===== src/rtl/hash_bridge_pkg.sv =====
// rtl/hash_bridge_pkg.sv - register map, status/ctrl bit positions and byte-swap helper
package hash_bridge_pkg;

  // Avalon word addresses
  localparam logic [5:0] ADDR_DATA_LO     = 6'h00;
  localparam logic [5:0] ADDR_DATA_HI     = 6'h01;
  localparam logic [5:0] ADDR_DATA_LO_SW  = 6'h02;
  localparam logic [5:0] ADDR_DATA_HI_SW  = 6'h03;
  localparam logic [5:0] ADDR_STATUS      = 6'h04;
  localparam logic [5:0] ADDR_CTRL        = 6'h05;
  localparam logic [5:0] ADDR_SRST        = 6'h0F;
  localparam logic [5:0] ADDR_DIGEST_BASE = 6'h20;

  // STATUS register bit positions
  localparam int ST_HASH_READY = 0;
  localparam int ST_FULL       = 1;
  localparam int ST_EMPTY      = 2;
  localparam int ST_BUSY       = 3;
  localparam int ST_IRQ_PEND   = 4;
  localparam int ST_LEVEL_LSB  = 8;

  // CTRL register bit positions
  localparam int CTRL_SRST    = 0;
  localparam int CTRL_IRQ_EN  = 1;
  localparam int CTRL_IRQ_CLR = 2;

  // Reverse the byte order of a 32-bit bus word
  function automatic logic [31:0] bswap32(input logic [31:0] w);
    return {w[7:0], w[15:8], w[23:16], w[31:24]};
  endfunction

endpackage


===== src/rtl/hash_avalon_bridge_if.sv =====
// rtl/hash_avalon_bridge_if.sv - Avalon-MM slave bus bundle for the hash bridge
interface hash_avalon_bridge_if;
  logic [5:0]  address;
  logic [31:0] writedata;
  logic [3:0]  byteenable;
  logic        write;
  logic        read;
  logic        chipselect;
  logic [31:0] readdata;
  logic        waitrequest;

  modport slave (
    input  address, writedata, byteenable, write, read, chipselect,
    output readdata, waitrequest
  );

  modport master (
    output address, writedata, byteenable, write, read, chipselect,
    input  readdata, waitrequest
  );
endinterface


===== src/rtl/hash_bridge_fifo.sv =====
// rtl/hash_bridge_fifo.sv - show-ahead input FIFO feeding the hash core
module hash_bridge_fifo #(
  parameter int DW    = 64,
  parameter int DEPTH = 8
) (
  input  logic               clk,
  input  logic               rst_n,
  input  logic               flush,
  input  logic               push,
  input  logic [DW-1:0]      push_data,
  input  logic               pop,
  output logic [DW-1:0]      head,
  output logic               full,
  output logic               empty,
  output logic [$clog2(DEPTH):0] level
);

  localparam int AW = $clog2(DEPTH);
  localparam int LW = AW + 1;

  logic [DW-1:0] mem_q [DEPTH];
  logic [DW-1:0] mem_d [DEPTH];
  logic [AW-1:0] wr_ptr_q, wr_ptr_d;
  logic [AW-1:0] rd_ptr_q, rd_ptr_d;
  logic [LW-1:0] count_q, count_d;
  logic          do_push, do_pop;

  assign full    = (count_q == LW'(DEPTH));
  assign empty   = (count_q == '0);
  assign level   = count_q;
  assign head    = mem_q[rd_ptr_q];
  assign do_push = push & ~full;
  assign do_pop  = pop & ~empty;

  // Next-state for storage, pointers and occupancy; flush overrides traffic
  always_comb begin
    mem_d    = mem_q;
    wr_ptr_d = wr_ptr_q;
    rd_ptr_d = rd_ptr_q;
    count_d  = count_q;
    if (flush) begin
      wr_ptr_d = '0;
      rd_ptr_d = '0;
      count_d  = '0;
    end else begin
      if (do_push) begin
        mem_d[wr_ptr_q] = push_data;
        wr_ptr_d        = wr_ptr_q + AW'(1);
      end
      if (do_pop) begin
        rd_ptr_d = rd_ptr_q + AW'(1);
      end
      case ({do_push, do_pop})
        2'b10:   count_d = count_q + LW'(1);
        2'b01:   count_d = count_q - LW'(1);
        default: count_d = count_q;
      endcase
    end
  end

  // FIFO state registers
  always_ff @(posedge clk or negedge rst_n) begin
    if (!rst_n) begin
      mem_q    <= '{default: '0};
      wr_ptr_q <= '0;
      rd_ptr_q <= '0;
      count_q  <= '0;
    end else begin
      mem_q    <= mem_d;
      wr_ptr_q <= wr_ptr_d;
      rd_ptr_q <= rd_ptr_d;
      count_q  <= count_d;
    end
  end

endmodule


===== src/rtl/hash_avalon_bridge.sv =====
// rtl/hash_avalon_bridge.sv - Avalon-MM slave bridging a CPU to a streaming hash core
module hash_avalon_bridge
  import hash_bridge_pkg::*;
#(
  parameter int HS         = 512,
  parameter int DW         = 64,
  parameter int FIFO_DEPTH = 8,
  parameter int SWAP_OUT   = 1
) (
  input  logic                  clk,
  input  logic                  reset_n,
  hash_avalon_bridge_if.slave   avs,
  output logic                  irq,
  output logic                  core_rst,
  output logic                  core_src_ready,
  input  logic                  core_src_read,
  output logic [DW-1:0]         core_din,
  output logic                  core_dst_ready,
  input  logic                  core_dst_write,
  input  logic [DW-1:0]         core_dout
);

  localparam int NWORDS = HS / DW;
  localparam int CW     = (NWORDS > 1) ? $clog2(NWORDS) : 1;
  localparam int LW     = $clog2(FIFO_DEPTH) + 1;
  localparam logic [CW-1:0] LAST_CNT = CW'(NWORDS - 1);

  logic [31:0]   lo_q, lo_d;
  logic [31:0]   hi_q, hi_d;
  logic [HS-1:0] digest_q, digest_d;
  logic [CW-1:0] out_cnt_q, out_cnt_d;
  logic          hash_ready_q, hash_ready_d;
  logic          busy_q, busy_d;
  logic          irq_pend_q, irq_pend_d;
  logic          irq_en_q, irq_en_d;
  logic          irq_q, irq_d;
  logic          core_rst_q, core_rst_d;
  logic [31:0]   readdata_q, readdata_d;

  logic          wr_en, rd_en;
  logic [31:0]   wd_sw;
  logic          push_req, push;
  logic [DW-1:0] push_word;
  logic          srst, irq_clr, data_wr;
  logic          fifo_full, fifo_empty, pop;
  logic [LW-1:0] fifo_level;
  logic [DW-1:0] dout_sw, cap_word;
  logic          complete;
  logic [31:0]   status_word, digest_word;
  logic          unused_be;

  assign wr_en     = avs.chipselect & avs.write;
  assign rd_en     = avs.chipselect & avs.read;
  assign wd_sw     = bswap32(avs.writedata);
  assign unused_be = ^avs.byteenable;

  // Which writes push a core word: the HI half completes a 64-bit word, a 32-bit core takes LO directly
  if (DW == 64) begin : g_push64
    always_comb begin
      push_req  = 1'b0;
      push_word = {avs.writedata, lo_q};
      if (wr_en && avs.address == ADDR_DATA_HI) begin
        push_req  = 1'b1;
        push_word = {avs.writedata, lo_q};
      end else if (wr_en && avs.address == ADDR_DATA_HI_SW) begin
        push_req  = 1'b1;
        push_word = {wd_sw, lo_q};
      end
    end
  end else begin : g_push32
    always_comb begin
      push_req  = 1'b0;
      push_word = avs.writedata;
      if (wr_en && avs.address == ADDR_DATA_LO) begin
        push_req  = 1'b1;
        push_word = avs.writedata;
      end else if (wr_en && avs.address == ADDR_DATA_LO_SW) begin
        push_req  = 1'b1;
        push_word = wd_sw;
      end
    end
  end

  // A pop on a full FIFO frees space only after the edge, so the stalled push waits one more cycle
  assign avs.waitrequest = push_req & fifo_full;
  assign push            = push_req & ~fifo_full;

  assign srst    = wr_en & ((avs.address == ADDR_CTRL && avs.writedata[CTRL_SRST]) ||
                            avs.address == ADDR_SRST);
  assign irq_clr = wr_en & (avs.address == ADDR_CTRL) & avs.writedata[CTRL_IRQ_CLR];
  assign data_wr = wr_en & (avs.address[5:2] == 4'b0000);
  assign pop     = core_src_read & ~fifo_empty;

  hash_bridge_fifo #(
    .DW    (DW),
    .DEPTH (FIFO_DEPTH)
  ) u_fifo (
    .clk       (clk),
    .rst_n     (reset_n),
    .flush     (srst),
    .push      (push),
    .push_data (push_word),
    .pop       (pop),
    .head      (core_din),
    .full      (fifo_full),
    .empty     (fifo_empty),
    .level     (fifo_level)
  );

  for (genvar b = 0; b < DW / 8; b++) begin : g_swap
    assign dout_sw[8*b +: 8] = core_dout[DW-8-8*b +: 8];
  end
  assign cap_word = (SWAP_OUT != 0) ? dout_sw : core_dout;
  assign complete = core_dst_write & (out_cnt_q == LAST_CNT);

  assign core_src_ready = fifo_empty;
  assign core_dst_ready = 1'b0;
  assign core_rst       = core_rst_q;
  assign irq            = irq_q;
  assign avs.readdata   = readdata_q;

  // Staging registers for the two halves of a bus-written word
  always_comb begin
    lo_d = lo_q;
    hi_d = hi_q;
    if (wr_en) begin
      case (avs.address)
        ADDR_DATA_LO:    lo_d = avs.writedata;
        ADDR_DATA_LO_SW: lo_d = wd_sw;
        ADDR_DATA_HI:    if (DW == 64) hi_d = avs.writedata;
        ADDR_DATA_HI_SW: if (DW == 64) hi_d = wd_sw;
        default: ;
      endcase
    end
  end

  // Digest capture, completion counting and status flags; soft reset dominates
  always_comb begin
    digest_d     = digest_q;
    out_cnt_d    = out_cnt_q;
    hash_ready_d = hash_ready_q;
    busy_d       = busy_q;
    irq_pend_d   = irq_pend_q;
    irq_en_d     = irq_en_q;
    if (wr_en && avs.address == ADDR_CTRL) irq_en_d = avs.writedata[CTRL_IRQ_EN];
    if (srst) begin
      digest_d     = '0;
      out_cnt_d    = '0;
      hash_ready_d = 1'b0;
      busy_d       = 1'b0;
      irq_pend_d   = 1'b0;
    end else begin
      if (core_dst_write) begin
        digest_d  = {cap_word, digest_q[HS-1:DW]};
        out_cnt_d = complete ? '0 : out_cnt_q + CW'(1);
      end
      if (data_wr)  hash_ready_d = 1'b0;
      if (complete) hash_ready_d = 1'b1;
      if (complete) busy_d = 1'b0;
      if (push)     busy_d = 1'b1;
      if (complete) irq_pend_d = 1'b1;
      if (irq_clr)  irq_pend_d = 1'b0;
    end
    core_rst_d = srst;
    irq_d      = irq_pend_q & irq_en_q;
  end

  // Digest word selected by the low address bits; indices past the digest read as zero
  always_comb begin
    digest_word = '0;
    for (int i = 0; i < HS / 32; i++) begin
      if (avs.address[4:0] == 5'(i)) digest_word = digest_q[32*i +: 32];
    end
  end

  // Status word assembly and registered read mux, updated only on a selected read
  always_comb begin
    status_word                  = '0;
    status_word[ST_HASH_READY]   = hash_ready_q;
    status_word[ST_FULL]         = fifo_full;
    status_word[ST_EMPTY]        = fifo_empty;
    status_word[ST_BUSY]         = busy_q;
    status_word[ST_IRQ_PEND]     = irq_pend_q;
    status_word[ST_LEVEL_LSB+:8] = 8'(fifo_level);
    readdata_d = readdata_q;
    if (rd_en) begin
      case (avs.address)
        ADDR_DATA_LO: readdata_d = lo_q;
        ADDR_DATA_HI: readdata_d = hi_q;
        ADDR_STATUS:  readdata_d = status_word;
        ADDR_CTRL:    readdata_d = {30'b0, irq_en_q, 1'b0};
        default:      readdata_d = ((avs.address & ADDR_DIGEST_BASE) != '0) ? digest_word : 32'h0;
      endcase
    end
  end

  // Bridge state registers; core held in reset while reset_n is low
  always_ff @(posedge clk or negedge reset_n) begin
    if (!reset_n) begin
      lo_q         <= '0;
      hi_q         <= '0;
      digest_q     <= '0;
      out_cnt_q    <= '0;
      hash_ready_q <= 1'b0;
      busy_q       <= 1'b0;
      irq_pend_q   <= 1'b0;
      irq_en_q     <= 1'b0;
      irq_q        <= 1'b0;
      core_rst_q   <= 1'b1;
      readdata_q   <= '0;
    end else begin
      lo_q         <= lo_d;
      hi_q         <= hi_d;
      digest_q     <= digest_d;
      out_cnt_q    <= out_cnt_d;
      hash_ready_q <= hash_ready_d;
      busy_q       <= busy_d;
      irq_pend_q   <= irq_pend_d;
      irq_en_q     <= irq_en_d;
      irq_q        <= irq_d;
      core_rst_q   <= core_rst_d;
      readdata_q   <= readdata_d;
    end
  end

endmodule


===== src/flat_wrapper.sv =====
// flat-port wrapper written by rule: the top's interface ports become plain ports
module hash_avalon_bridge_flat import hash_bridge_pkg::*;
#(
  parameter int HS         = 512,
  parameter int DW         = 64,
  parameter int FIFO_DEPTH = 8,
  parameter int SWAP_OUT   = 1
)
  (clk, reset_n, irq, core_rst, core_src_ready, core_src_read, core_din, core_dst_ready, core_dst_write, core_dout, avs_address, avs_writedata, avs_byteenable, avs_write, avs_read, avs_chipselect, avs_readdata, avs_waitrequest);
  hash_avalon_bridge_if avs_i ();
  input  logic clk;
  input  logic reset_n;
  output logic irq;
  output logic core_rst;
  output logic core_src_ready;
  input  logic core_src_read;
  output logic [DW-1:0] core_din;
  output logic core_dst_ready;
  input  logic core_dst_write;
  input  logic [DW-1:0] core_dout;
  input wire logic [$bits(avs_i.address)-1:0] avs_address;
  input wire logic [$bits(avs_i.writedata)-1:0] avs_writedata;
  input wire logic [$bits(avs_i.byteenable)-1:0] avs_byteenable;
  input wire logic [$bits(avs_i.write)-1:0] avs_write;
  input wire logic [$bits(avs_i.read)-1:0] avs_read;
  input wire logic [$bits(avs_i.chipselect)-1:0] avs_chipselect;
  output wire logic [$bits(avs_i.readdata)-1:0] avs_readdata;
  output wire logic [$bits(avs_i.waitrequest)-1:0] avs_waitrequest;
  assign avs_i.address = avs_address;
  assign avs_i.writedata = avs_writedata;
  assign avs_i.byteenable = avs_byteenable;
  assign avs_i.write = avs_write;
  assign avs_i.read = avs_read;
  assign avs_i.chipselect = avs_chipselect;
  assign avs_readdata = avs_i.readdata;
  assign avs_waitrequest = avs_i.waitrequest;
  hash_avalon_bridge #(.HS(HS), .DW(DW), .FIFO_DEPTH(FIFO_DEPTH), .SWAP_OUT(SWAP_OUT)) u_core (.clk(clk), .reset_n(reset_n), .avs(avs_i), .irq(irq), .core_rst(core_rst), .core_src_ready(core_src_ready), .core_src_read(core_src_read), .core_din(core_din), .core_dst_ready(core_dst_ready), .core_dst_write(core_dst_write), .core_dout(core_dout));
endmodule

===== config.mk =====
export PLATFORM = ihp-sg13g2
export DESIGN_NAME = hash_avalon_bridge_flat
export DESIGN_NICKNAME = d
export VERILOG_FILES = /design/src/rtl/hash_bridge_pkg.sv /design/src/rtl/hash_avalon_bridge_if.sv /design/src/rtl/hash_bridge_fifo.sv /design/src/rtl/hash_avalon_bridge.sv /design/src/flat_wrapper.sv
export SDC_FILE = /design/constraint.sdc
export NUM_CORES = 2
export LEC_CHECK = 0
export BUFFER_PORTS_ARGS = -buffer_cell sg13g2_buf_1
export CORE_ASPECT_RATIO = 1.75
export CORE_MARGIN = 17
export CORE_UTILIZATION = 59
export DETAILED_ROUTE_END_ITERATION = 6
export PLACE_DENSITY = 0.86
export RECOVER_POWER = 25
export SYNTH_ARGS = -nofsm -noshare
export SYNTH_HDL_FRONTEND = slang
export SYNTH_SLANG_ARGS = --single-unit

===== constraint.sdc =====
create_clock -name clk -period 1.8 [get_ports clk]
set_clock_uncertainty 0.05 [all_clocks]
set_input_delay 0.36 -clock clk [delete_from_list [all_inputs] [get_ports clk]]
set_output_delay 0.36 -clock clk [all_outputs]
set_load 0.02 [all_outputs]

==> flow_summary.toml <==
[synth]
synth_top_area_cell = "dfrbpq_1"
synth_area_um2 = 100000
ys_ff_latch = 1139
synth.cells.most_frequent = "1139 x dfrbpq_1, 644 x a21oi_1, 611 x nor2_1, 591 x nor2b_1, 442 x mux2_1"
yosysMostFrequentCell = "dfrbpq_1"
synth.distinct_cells = 33
synthTopCellsByArea = "dfrbpq_1 56%, mux2_1 8.0%, a21oi_1 5.8%"
syn-num-nets = 5373
yosys_warnings = 1
yosysTopAreaCellShare = 0.555
synth.avg_cell_area_um2 = 19.1
synth_flop_cell = "dfrbpq_1"
synthesis.instances = 5260
yosysSeqAreaShare = 0.555

[grt]
grt_usage = 0.186
grt_pass1_vias = 48000
use_metal3 = 0.227
overflow = 0
use_metal4 = 0.0778
grt_start_max_net_pins = 17
antenna_found_initial = 0
grt_busiest_layer = "Metal2"
grt_pass1_wl_um = 422000
use_metal2 = 0.472

[die]
pin_count = 214
taps = 0
core_area_um2 = 168000
floorplan.initialDensity = 0.597
die_w_um = 346
core.rowCount = 143
die_h_um = 580
dieArea_um2 = 201000

[setup_path]
end_kind = "output port"
critical-path-max-stage-delay_ns = 0.26
critPathSlowestCell = "mux4_1"
critPathLaunchType = "flop"
crit_arrival_ns = 1.57
worstPathMaxFanout = 8
critPathTopFamily = "multiplexers"
cp_num_cells = 6
path_buf_inv = 4
path_common_cell = "buf_8"
r2r_cells = 9
critPathKind = "reg -> out"
cp_cell_sequence = "buf_8, buf_8, buf_8, mux4_1, mux2_2, buf_8"
crit_required_ns = 1.39

[place]
gp_congestion = 0.557
numPortBuffers = 208
post-dp-hpwl_um = 192000
post-place-ws_ns = -0.375
dpl_cell_area_um2 = 110000
dp_cells = 6105

[timing]
postLayoutSetupSlackWorst_ns = -0.177
drv_slew = 0
finalHoldViolCount = 0
fin_crit_ns = 1.98
whs_ns = 0.0705
fmax_mhz = 506
grt_setup_unrepaired = "true"
worst_pin_slew_ns = 0.452
drv_fanout = 1
slew_headroom = 0.820
min_period_over_period = 1.10
setup_viol = 90

[detailed_routing]
antenna_left = 0
drt_wl_total_um = 312000
routed_via_density = 8.26
firstDrtPassIters = 5
drc = 0
dr_total_vias = 52700
drtIter0Drc = 6980
wire_per_inst_um = 48.9

[power_and_ir_drop]
power_w = 0.0762
p_leak_nw = 4200
ir_drop_mv = 18.2
power_density_nw_per_um2 = 628

[cts]
clockBufferDepth = 4
clock-sinks = 1139
numCtsBuffers = 192
clk_pin_slew_ns = 0.03
clk_latency_ns = 0.43
cts_tree = "done"
htreeDepth = 5
root_buffer = "buf_16"

[outcome]
status = "complete, but fails checks"
violations = "fanout limit, setup timing"

[final_layout]
final_cells = 6377
final_nets = 6476
post_route_cells_drive_above_1_share = 0.129
syn_to_final_growth_pct = 20.8
finish.instance_area_um2 = 121000
diodes = 0

[min_path]
hold_depth = 3
hp-class = "in -> reg"

[run]
drv_cap = 0
[timing repair]
item,CTS,global route
gates resized for setup,173,51
setup buffers,13,23
hold buffers,29,0
endpoints found under the hold margin,29,0
setup endpoints to repair,66,256
pin swaps,0,5
[per-layer routing]
| metal | routed length, µm | vias up |
|---|---|---|
| Metal1 | - | 21500 |
| Metal2 | 135000 | 25100 |
| Metal3 | 108000 | 5871 |
| Metal4 | 66800 | 281 |
| Metal5 | 1810 | - |
[registers in the layout (all words and copies together) (netlist names)]
name / flops
u_core.avs.readdata: 32
u_core.busy_q: 1
u_core.core_rst: 1
u_core.digest_q: 512
u_core.hash_ready_q: 1
u_core.hi_q: 32
u_core.irq: 1
u_core.irq_en_q: 1
u_core.irq_pend_q: 1
u_core.lo_q: 32
u_core.out_cnt_q: 3
u_core.u_fifo.level: 4
u_core.u_fifo.mem_q: 512
u_core.u_fifo.rd_ptr_q: 3
u_core.u_fifo.wr_ptr_q: 3
[where the power goes]
part,switching [W],internal [W]
combinational,0.00517,0.00686
clock,0.00871,0.0168
sequential,0.00147,0.0372
total,0.0154,0.0608
[stage by stage]
step	setup TNS, ns	utilization
after floorplan	0	-
after global placement	-95.41	0.652
after detailed placement	-124.44	0.653
after CTS	-7.54	0.719
after global routing	-16.74	0.721
final	-7.60	0.721
[cell families after synthesis]
family	Yosys count	share of synthesized area
buffers and inverters	587	0.0569
AND/OR/NAND/NOR	1745	0.142
flip-flops	1139	0.555
other	1	0.0000722
multiplexers	572	0.129
AO/OA/AOI/OAI	1205	0.114
XOR/XNOR	11	0.00159
[placed cells by master (no fill, tap or decap), types with 183 or more instances in the layout]
| cell | count |
|---|---|
| a21oi_1 | 644 |
| buf_1 | 846 |
| buf_16 | 235 |
| buf_2 | 183 |
| buf_8 | 220 |
| dfrbpq_1 | 1137 |
| mux2_1 | 423 |
| nand2_1 | 343 |
| nor2_1 | 609 |
| nor2b_1 | 591 |
| o21ai_1 | 336 |
[final timing paths]
kind                                      startpoint                  endpoint  slack, ns
min reg2reg                          u_core.hi_q[12]           u_core.hi_q[12]       0.24
min                                    core_dout[32]      u_core.digest_q[472]       0.07
max                        u_core.u_fifo.rd_ptr_q[2]              core_din[57]      -0.18
max in group asynchronous                    reset_n  u_core.u_fifo.mem_q[481]      -0.01
min in group asynchronous                    reset_n  u_core.u_fifo.mem_q[149]       0.68
max reg2reg                   u_core.u_fifo.level[2]  u_core.u_fifo.mem_q[422]      -0.05
[worst reg2reg max path, stage delays in order, from the launching register on]
cell and delay, ns:
dfrbpq_1 0.30, nor4_2 0.22, buf_8 0.13, nor2_2 0.05, buf_1 0.10, nand3_1 0.08
buf_4 0.17, buf_1 0.23, nand2_1 0.20, o21ai_1 0.15
[layout make-up]
| type | instances | area [µm²] |
|---|---|---|
| sequential | 1139 | 55800 |
| fill | 5915 | 47000 |
| multi-input combinational | 3533 | 39000 |
| timing repair buffer | 1461 | 17000 |
| clock buffer | 208 | 9430 |
| inverter | 35 | 191 |
| tie | 1 | 7.26 |
Note: power is estimated with default switching activity, not from simulation.
